File: src/rtl/match_pkg.sv
`default_nettype none
// ============================================================================
// Module  : match_pkg
// Brief   : FSM state type, derived-width helpers and popcount for match_arbiter
// Rev     : 1.0
// ============================================================================
package match_pkg;

    typedef enum logic [1:0] {
        IDLE = 2'd0,
        CMP  = 2'd1,
        DONE = 2'd2
    } state_t;

    // Upper bound on the operand width that popcount accepts.
    localparam int MAX_WIDTH = 256;

    function automatic int id_width(input int n);
        return (n > 1) ? $clog2(n) : 1;
    endfunction

    function automatic int cnt_width(input int w);
        return $clog2(w + 1);
    endfunction

    function automatic logic [8:0] popcount(input logic [MAX_WIDTH-1:0] v);
        logic [8:0] n;
        n = '0;
        for (int i = 0; i < MAX_WIDTH; i++) begin
            n = n + {8'd0, v[i]};
        end
        return n;
    endfunction

endpackage
`default_nettype wire

File: src/rtl/match_bits.sv
`default_nettype none
// ============================================================================
// Module  : match_bits
// Brief   : Combinational bitwise equality (XNOR) of two operand words
// Rev     : 1.0
// ============================================================================
module match_bits #(
    parameter int WIDTH = 8
) (
    input  logic [WIDTH-1:0] a,
    input  logic [WIDTH-1:0] b,
    output logic [WIDTH-1:0] match
);

    assign match = ~(a ^ b);

endmodule
`default_nettype wire

File: src/rtl/match_arbiter.sv
`default_nettype none
// ============================================================================
// Module  : match_arbiter
// Brief   : Round-robin scheduler sharing one match_bits comparator among
//           N_REQ requesters; one transaction every three cycles at most.
// Rev     : 1.0
// ============================================================================
module match_arbiter
    import match_pkg::*;
#(
    parameter  int N_REQ = 4,
    parameter  int WIDTH = 8,
    localparam int ID_W  = id_width(N_REQ),
    localparam int CNT_W = cnt_width(WIDTH)
) (
    input  logic                   clk,
    input  logic                   rst_n,
    input  logic [N_REQ-1:0]       req,
    input  logic [N_REQ*WIDTH-1:0] a_flat,
    input  logic [N_REQ*WIDTH-1:0] b_flat,
    output logic [N_REQ-1:0]       ack,
    output logic                   result_valid,
    output logic [ID_W-1:0]        result_id,
    output logic [WIDTH-1:0]       match_out,
    output logic [CNT_W-1:0]       match_cnt,
    output logic                   all_match,
    output logic                   busy
);

    state_t            r_state;
    state_t            w_state_nxt;
    logic [ID_W-1:0]   r_ptr;
    logic [ID_W-1:0]   r_id;
    logic [ID_W-1:0]   r_result_id;
    logic [WIDTH-1:0]  r_a;
    logic [WIDTH-1:0]  r_b;
    logic [WIDTH-1:0]  r_match;
    logic [CNT_W-1:0]  r_cnt;
    logic              r_all;

    logic              w_any;
    logic              w_found;
    logic [ID_W-1:0]   w_idx;
    logic [ID_W-1:0]   w_winner;
    logic [WIDTH-1:0]  w_sel_a;
    logic [WIDTH-1:0]  w_sel_b;
    logic [WIDTH-1:0]  w_match;
    logic [CNT_W-1:0]  w_cnt;
    logic [ID_W-1:0]   w_ptr_nxt;

    assign w_any = |req;

    // Priority search starting at ptr and wrapping: the request vector seen
    // rotated so that ptr is the highest-priority position.
    always_comb begin
        w_found  = 1'b0;
        w_winner = r_ptr;
        w_idx    = r_ptr;
        for (int i = 0; i < N_REQ; i++) begin
            w_idx = ID_W'((int'(r_ptr) + i) % N_REQ);
            if (!w_found && req[w_idx]) begin
                w_found  = 1'b1;
                w_winner = w_idx;
            end
        end
    end

    always_comb begin
        w_sel_a = '0;
        w_sel_b = '0;
        for (int i = 0; i < N_REQ; i++) begin
            if (w_winner == ID_W'(i)) begin
                w_sel_a = a_flat[i*WIDTH +: WIDTH];
                w_sel_b = b_flat[i*WIDTH +: WIDTH];
            end
        end
    end

    match_bits #(
        .WIDTH (WIDTH)
    ) u_match_bits (
        .a     (r_a),
        .b     (r_b),
        .match (w_match)
    );

    assign w_cnt     = CNT_W'(popcount(MAX_WIDTH'(w_match)));
    assign w_ptr_nxt = (r_id == ID_W'(N_REQ - 1)) ? '0 : r_id + ID_W'(1);

    always_ff @(posedge clk or negedge rst_n) begin
        if (!rst_n) begin
            r_state <= IDLE;
        end else begin
            r_state <= w_state_nxt;
        end
    end

    always_comb begin
        w_state_nxt = r_state;
        case (r_state)
            IDLE:    if (w_any) w_state_nxt = CMP;
            CMP:     w_state_nxt = DONE;
            DONE:    w_state_nxt = IDLE;
            default: w_state_nxt = IDLE;
        endcase
    end

    always_ff @(posedge clk or negedge rst_n) begin
        if (!rst_n) begin
            r_ptr       <= '0;
            r_id        <= '0;
            r_result_id <= '0;
            r_a         <= '0;
            r_b         <= '0;
            r_match     <= '0;
            r_cnt       <= '0;
            r_all       <= 1'b0;
        end else begin
            case (r_state)
                IDLE: begin
                    if (w_any) begin
                        r_a  <= w_sel_a;
                        r_b  <= w_sel_b;
                        r_id <= w_winner;
                    end
                end
                CMP: begin
                    r_match     <= w_match;
                    r_cnt       <= w_cnt;
                    r_all       <= &w_match;
                    r_result_id <= r_id;
                end
                DONE: begin
                    r_ptr <= w_ptr_nxt;
                end
                default: ;
            endcase
        end
    end

    always_comb begin
        ack = '0;
        if (r_state == DONE) begin
            for (int i = 0; i < N_REQ; i++) begin
                ack[i] = (r_id == ID_W'(i));
            end
        end
    end

    assign result_valid = (r_state == DONE);
    assign result_id    = r_result_id;
    assign match_out    = r_match;
    assign match_cnt    = r_cnt;
    assign all_match    = r_all;
    assign busy         = (r_state != IDLE);

endmodule
`default_nettype wire

File: config.mk
export PLATFORM = asap7
export DESIGN_NAME = match_arbiter
export DESIGN_NICKNAME = d
export VERILOG_FILES = /design/src/rtl/match_pkg.sv /design/src/rtl/match_bits.sv /design/src/rtl/match_arbiter.sv
export SDC_FILE = /design/constraint.sdc
export NUM_CORES = 1
export LEC_CHECK = 0
export BUFFER_PORTS_ARGS = -buffer_cell BUFx2_ASAP7_75t_R
export CAP_MARGIN = 25
export CORE_ASPECT_RATIO = 2
export CORE_UTILIZATION = 52
export CORNER = BC
export CTS_BUF_LIST = BUFx16f_ASAP7_75t_R
export CTS_CLUSTER_SIZE = 20
export DETAILED_ROUTE_END_ITERATION = 8
export PLACE_DENSITY = 0.88
export SYNTH_ARGS = -nofsm -noshare
export SYNTH_HDL_FRONTEND = slang
export SYNTH_SLANG_ARGS = --single-unit
File: constraint.sdc
# times in ps, capacitances in fF
create_clock -name clk -period 370 [get_ports clk]
set_input_delay 55.5 -clock clk [delete_from_list [all_inputs] [get_ports clk]]
set_output_delay 55.5 -clock clk [all_outputs]
set_load 3 [all_outputs]
==> summary.md, run 1 <==
| Metric | Value |
|---|---|
| Outcome | completed |
| Setup clock skew after layout | 2.20 ps |
| Starting Density | 53.8% |
| Post-DP HPWL | 609 um |
| Worst path max stage delay | 49 ps |
| Clock H-tree levels | 2 |
| Routed vias | 2712 |
| Final period util | 95.7% |
| Final hold slack | 39.7 ps |
| Slew @ Worst Pin | 123 ps |
| DR WL/cell | 1.53 um |
| Final core utilization | 69.8% |
| Row Count | 43 |
| Vias in the first global route | 2791 |
| Core Footprint | 68.3 um^2 |
| Clock insertion delay at the later pin of the skew report | 31 ps |
| Xor/xnor cell area share of the yosys netlist | 4.36% |
| Total gr overflow | 0 |
| Crit-path slowest cell | FAx1 |
| Post-synthesis compound-gate area fraction | 25.1% |
| Syn Area/Cell | 0.139 um^2 |
| Die W | 7.95 um |
| Clock Sinks | 36 |
| Count leader, synth | OA21x2 |
| CTS tree | built |
| Seq/Total Area, Yosys | 37.1% |
| Worst min-delay path category | in2async |
| Largest net degree at the start of global routing | 38 |
| Fmax | 2820 MHz |
| Detailed Route WL | 719 um |
| Synth top cells by count | OA21x2, DFFASRHQNx1, INVx1 |
| # diodes | 0 |
| Crit path capture type | flop |
| FF-to-FF path depth | 13 |
| First-pass GRT wire length | 1.21 mm |
| Layout area overhead | 29.7% |
| Crit Reg-Reg Startpoint | r_b[1] |
| Crit path launch type | flop |
| CTS Buf Count | 5 |
| Critical R2R Capture | match_cnt[2] |
| CTS max path bufs | 2 |
| Placed Area | 45.9 um^2 |
| Final Hold Viols | 0 |
| Syn Inst Count | 264 |
| Max-cap violations | 0 |
| Gr usage total | 8.59% |
| WL M2 | 191 um |
| Relative slew slack | 61.5% |
| Routed wl M3 | 397 um |
| Post-route antenna net violation count | 0 |
| Final GP Congestion | 0.538 |
| Setup TNS | 0 ps |
| CTS resizes | 0 |
| Ys Warns | 1 |
| #FFs+latches synth | 36 |
| Clk root buf | BUFx16f |
| Fin area | 47.7 um^2 |
| Simple-gate share of the synthesized area | 22.7% |
| Post-CTS Hold Fix Bufs | 0 |
| Vias per cell | 5.78 |
| RSZ-0062 raised after global routing | false |
| Minimum clock period | 354 ps |
| Fraction of layout cells with a size suffix above 1 | 51.4% |
| Final #Nets | 456 |
| Reg2reg setup slack | 16 ps |
| # IOs | 91 |
| Number of DRC markers in iteration 0 | 79 |
| Prevailing post-synth register cell | DFFASRHQNx1 |
| Wire length on M4 | 75 um |
| Distinct cells, synth | 31 |
| Largest family of logic cells by synthesized area | compound AO/OA/AOI/OAI gates |
| Vert. Die Dim | 13.9 um |
| Final Setup Violations | 0 |
| Worst setup path class | reg2reg |
| Main area contributors after synthesis | DFFASRHQNx1, OA21x2, AND2x2 |
| Critical Path Fanout Max | 3 |
| Port bufs | 90 |
| Final Max Tran Viols | 0 |
| Async S/R FF share, synth | 100% |
| Critical Path AT | 381 ps |
| Die area | 110 um^2 |
| Adder-cell share of the synthesized area | 2.22% |
| Setup Buffers After CTS | 0 |
| Crit-path cells | XNOR2x2 > FAx1 > INVx1 > FAx1 > INVx1 > FAx1 > INVx1 > FAx1 > OR3x1 > OR3x1 > INVx1 > AOI211x1 > AO21x1 |
| Critical Path RT | 396 ps |
| Drt first pass iters | 4 |
| Clock-pin slew on the worst setup and hold paths | 8 ps |
| Yosys top cell area share | 37.1% |
| Post-Syn Area | 36.8 um^2 |
| Largest area contributor in the netlist | DFFASRHQNx1 |
| Drt drc | 0 |
[area by class of cell]
type | instances | area, um^2
tie | 36 | 1.57
tap | 86 | 2.51
timing repair buffer | 92 | 6.74
multi-input combinational | 180 | 20.0
inverter | 31 | 1.43
sequential | 36 | 13.6
clock buffer | 5 | 1.60
clock inverter | 3 | 0.175
fill | 355 | 20.6
[per-layer routing]
layer | GRT usage (%) | part of all wire [%] | up-vias
M4 | 4.05 | 10 | 50
M1 | - | - | 1079
M3 | 18.6 | 55 | 168
M7 | 0 | 0 | -
M2 | 14.1 | 27 | 1415
M6 | 0 | 0 | 0
M5 | 4.96 | 7.6 | 0
[through the flow]
stage          cells  worst slack [ps]
2_1_floorplan    299              40.6
3_3_place_gp     461              33.6
3_5_place_dp     461              21.8
4_1_cts          469              18.4
5_1_grt          469              3.12
6_report         469              15.8
[worst max-delay path: cells and delay by family, from the launching register on]
kind | cells | cell delay (ps)
XOR/XNOR | 1 | 32
AND/OR/NAND/NOR | 2 | 57
adder cells (fa/ha/maj) | 4 | 137
flip-flops | 1 | 45
AO/OA/AOI/OAI | 2 | 27
buffers and inverters | 4 | 51
[cell families after synthesis]
family                   after synthesis
AND/OR/NAND/NOR                       86
AO/OA/AOI/OAI                         80
other                                  1
XOR/XNOR                              10
buffers and inverters                 47
adder cells (fa/ha/maj)                4
flip-flops                            36
[cell usage in the layout, fill, tap and decap left out, types with 3 or more instances in the layout]
| cell | Yosys | final |
|---|---|---|
| AND3x1 | 10 | 10 |
| OA21x2 | 37 | 37 |
| AO21x1 | 13 | 13 |
| INVx2 | 2 | 5 |
| AO221x1 | 16 | 16 |
| INVx1 | 28 | 28 |
| AO22x1 | 3 | 3 |
| DFFASRHQNx1 | 36 | 36 |
| AOI22x1 | 3 | 3 |
| FAx1 | 4 | 4 |
| AND2x4 | 13 | 13 |
| NOR2x1 | 4 | 4 |
| AOI21x1 | 3 | 3 |
| OR3x1 | 5 | 5 |
| NAND2x1 | 23 | 23 |
| TIEHIx1 | 1 | 36 |
| XOR2x2 | 3 | 3 |
| BUFx2 | 8 | 90 |
| XNOR2x2 | 7 | 7 |
| BUFx16f | 0 | 5 |
| AND2x2 | 27 | 27 |
[registers in the layout, indices dropped and copies added, names as in the netlist]
register   count
r_ptr          2
r_state        2
r_id           2
r_a            8
r_b            8
match_cnt      3
match_out      8
result_id      2
all_match      1
[how the worst max path moves through the flow]
stage            from      endpoint  cells past startpoint
6_report       r_b[1]  match_cnt[2]                     13
5_1_grt        r_b[0]  match_cnt[2]                     13
4_1_cts        r_b[1]  match_cnt[2]                     13
3_5_place_dp   r_b[1]  match_cnt[2]                     13
3_3_place_gp   r_b[1]  match_cnt[2]                     13
2_1_floorplan  r_b[1]  match_cnt[2]                     13
Power of run 1 is not shown: default switching activity piles up to over one toggle a cycle in this logic, so the estimate is an artifact.
==> inputs of run 2 (changes only) <==
ABC_AREA = 1   (was unset)
PLACE_DENSITY = 0.86   (was 0.88)
==> summary.md, run 2 <==
| Metric | Value |
|---|---|
| Main area contributors after synthesis | DFFASRHQNx1, NOR2x1, AOI21x1 |
| Final period util | 87.8% (-8.0 points) |
| Total gr overflow | 0 (unchanged) |
| Vias in the first global route | 3412 (+22%) |
| Die W | 8.56 um (+7.7%) |
| Synth top cells by count | INVx1, NOR2x1, DFFASRHQNx1 |
| Clk root buf | BUFx16f |
| Crit path capture type | flop |
| Vert. Die Dim | 15.1 um (+8.9%) |
| GR Util M3 | 19.1% (+0.46 points) |
| Post-Syn Area | 44.8 um^2 (+22%) |
| Crit path launch type | flop |
| Layer with the highest usage | M3 |
| Distinct cells, synth | 29 (-6.5%) |
| CTS tree | built |
| Clock insertion delay at the later pin of the skew report | 31 ps (about the same) |
| Worst min-delay path category | reg2reg |
| Routed vias | 3165 (+17%) |
| Ys Warns | 1 (unchanged) |
| Layout fillers | 458 (+29%) |
| Slew @ Worst Pin | 154 ps (+30.9 ps) |
| Detailed Route WL | 815 um (+13%) |
| Number of DRC markers in iteration 0 | 28 (-65%) |
| Fmax | 3080 MHz (+9.1%) |
| Final hold slack | 38.1 ps (-1.60 ps) |
| First-pass GRT wire length | 1.38 mm (+15%) |
| CTS resizes | 0 (unchanged) |
| Largest area contributor in the netlist | DFFASRHQNx1 |
| RSZ-0062 raised after global routing | false |
| WL M2 | 236 um (+24%) |
| Setup TNS | 0 ps (unchanged) |
| Setup Buffers After CTS | 0 (unchanged) |
| Prevailing post-synth register cell | DFFASRHQNx1 |
| Final GP Congestion | 0.512 (-4.7%) |
| CP Buf/Inv Count | 4 (unchanged) |
| Wire length on M4 | 57 um (-24%) |
| Crit-path slowest cell | DFFASRHQNx1 |
| Row Count | 48 (+12%) |
| Largest net degree at the start of global routing | 37 (-2.6%) |
| Clock-pin slew on the worst setup and hold paths | 8 ps (about the same) |
| Finished Layout Cells | 590 (+26%) |
| Crit-path cells | XNOR2x2 > FAx1 > INVx1 > FAx1 > INVx1 > FAx1 > INVx1 > FAx1 > INVx1 > AND2x2 > AO21x1 > AO21x1 > OAI21x1 |
| Max-cap violations | 0 (unchanged) |
| Setup clock skew after layout | 1.72 ps (-0.479 ps) |
| # diodes | 0 (unchanged) |
| Fraction of layout cells with a size suffix above 1 | 31.6% (-20 points) |
| Starting Density | 52.9% (-0.93 points) |
| Final Hold Viols | 0 (unchanged) |
| #FFs+latches synth | 36 (unchanged) |
| Post-CTS Hold Fix Bufs | 0 (unchanged) |
| Most frequent cells in the layout | BUFx2, INVx1, NOR2x1 |
| Port bufs | 90 (unchanged) |
| Critical Path Fanout Max | 3 (unchanged) |
| Most common cell after layout, fill and taps aside | BUFx2 |
| Vias per cell | 5.36 (-7.2%) |
| Critical Path AT | 340 ps (-40 ps) |
| Die area | 129 um^2 (+17%) |
| Seq/Total Area, Yosys | 30.5% (-6.6 points) |
| Count leader, synth | INVx1 |
| Drt first pass iters | 3 (-1) |
| Final #Nets | 567 (+24%) |
| Minimum clock period | 325 ps (-29.5 ps) |
| Worst setup path class | reg2reg |
| Placed insts | 582 (+26%) |
| Final Max Tran Viols | 0 (unchanged) |
| Top cell family by delay on the critical path | adder cells |
| DR WL/cell | 1.38 um (-9.9%) |
| # IOs | 91 (unchanged) |
| CTS max path bufs | 2 (unchanged) |
| Routed wl M3 | 463 um (+17%) |
| M2 Resource Use GR | 13.5% (-0.66 points) |
| Worst path max stage delay | 44 ps (-6 ps) |
| CTS Buf Count | 5 (unchanged) |
| Syn Area/Cell | 0.121 um^2 (-13%) |
| Final core utilization | 66.7% (-3.1 points) |
| M4 usage | 2.46% (-1.6 points) |
| Syn Inst Count | 369 (+40%) |
| Relative slew slack | 51.8% (-9.7 points) |
| Post-route antenna net violation count | 0 (unchanged) |
| Clock H-tree levels | 2 (unchanged) |
| Layout area overhead | 26.2% |
| Outcome | completed |
| Critical Path RT | 386 ps (-11 ps) |
| Gr usage total | 8.09% (-0.50 points) |
| Post-DP HPWL | 719 um (+18%) |
| Yosys top cell area share | 30.5% (-6.6 points) |
| Final Setup Violations | 0 (unchanged) |
| Clock Sinks | 36 (unchanged) |
| Core Footprint | 84.7 um^2 (+24%) |
| Async S/R FF share, synth | 100% (unchanged) |
| Drt drc | 0 (unchanged) |
[run 2: final timing paths]
kind	from	endpoint	slack, ps	cells past startpoint
setup / recovery	r_b[1]	match_cnt[2]	45	13
hold / removal	match_cnt[2]	match_cnt[2]	38	1
setup reg to reg	r_b[1]	match_cnt[2]	45	13
hold reg to reg	match_cnt[2]	match_cnt[2]	38	1
max in group asynchronous	rst_n	r_a[5]	302	1
min in group asynchronous	rst_n	match_cnt[1]	42	1
[run 2: logic make-up after synthesis]
logic type	after synthesis	synth area share, %
simple gates	150	34.5
buf+inv	92	10.8
compound gates	74	18.0
flops	36	30.5
xor+xnor	12	4.30
fa+ha+maj	4	1.82
other cells	1	0.0977
[run 2: area by class of cell]
| type | instances | area, um^2 | share of cell area, % |
|---|---|---|---|
| Multi-Input combinational cell | 240 | 26.3 | 46.5 |
| Sequential cell | 36 | 13.6 | 24.2 |
| Timing Repair Buffer | 93 | 6.82 | 12.1 |
| Inverter | 81 | 3.60 | 6.37 |
| Tap cell | 96 | 2.80 | 4.95 |
| Clock buffer | 5 | 1.60 | 2.84 |
| Tie cell | 36 | 1.57 | 2.79 |
| Clock inverter | 3 | 0.190 | 0.335 |
[run 2: metrics by stage]
| stage | cell area (um^2) | setup WS [ps] |
|---|---|---|
| floorplan | 46.3 | 62.2 |
| global placement | 54.7 | 56.8 |
| detailed placement | 54.7 | 46.7 |
| CTS | 56.5 | 43.2 |
| global route | 56.5 | 30.6 |
| finish | 56.5 | 45.3 |
[run 2: worst register-to-register path: stages (launching register included)]
cell,delay [ps]
DFFASRHQNx1,44
XNOR2x2,32
FAx1,38
INVx1,14
FAx1,34
INVx1,13
FAx1,18
INVx1,13
FAx1,29
INVx1,13
AND2x2,20
AO21x1,19
AO21x1,19
OAI21x1,6
[run 2: routing by layer]
metal | up-vias | part of all wire [%]
M1 | 1328 | -
M2 | 1638 | 29
M3 | 150 | 57
M4 | 49 | 7.0
M5 | 0 | 7.0
M6 | 0 | 0
M7 | - | 0
Power of run 2 is left out for the same reason.
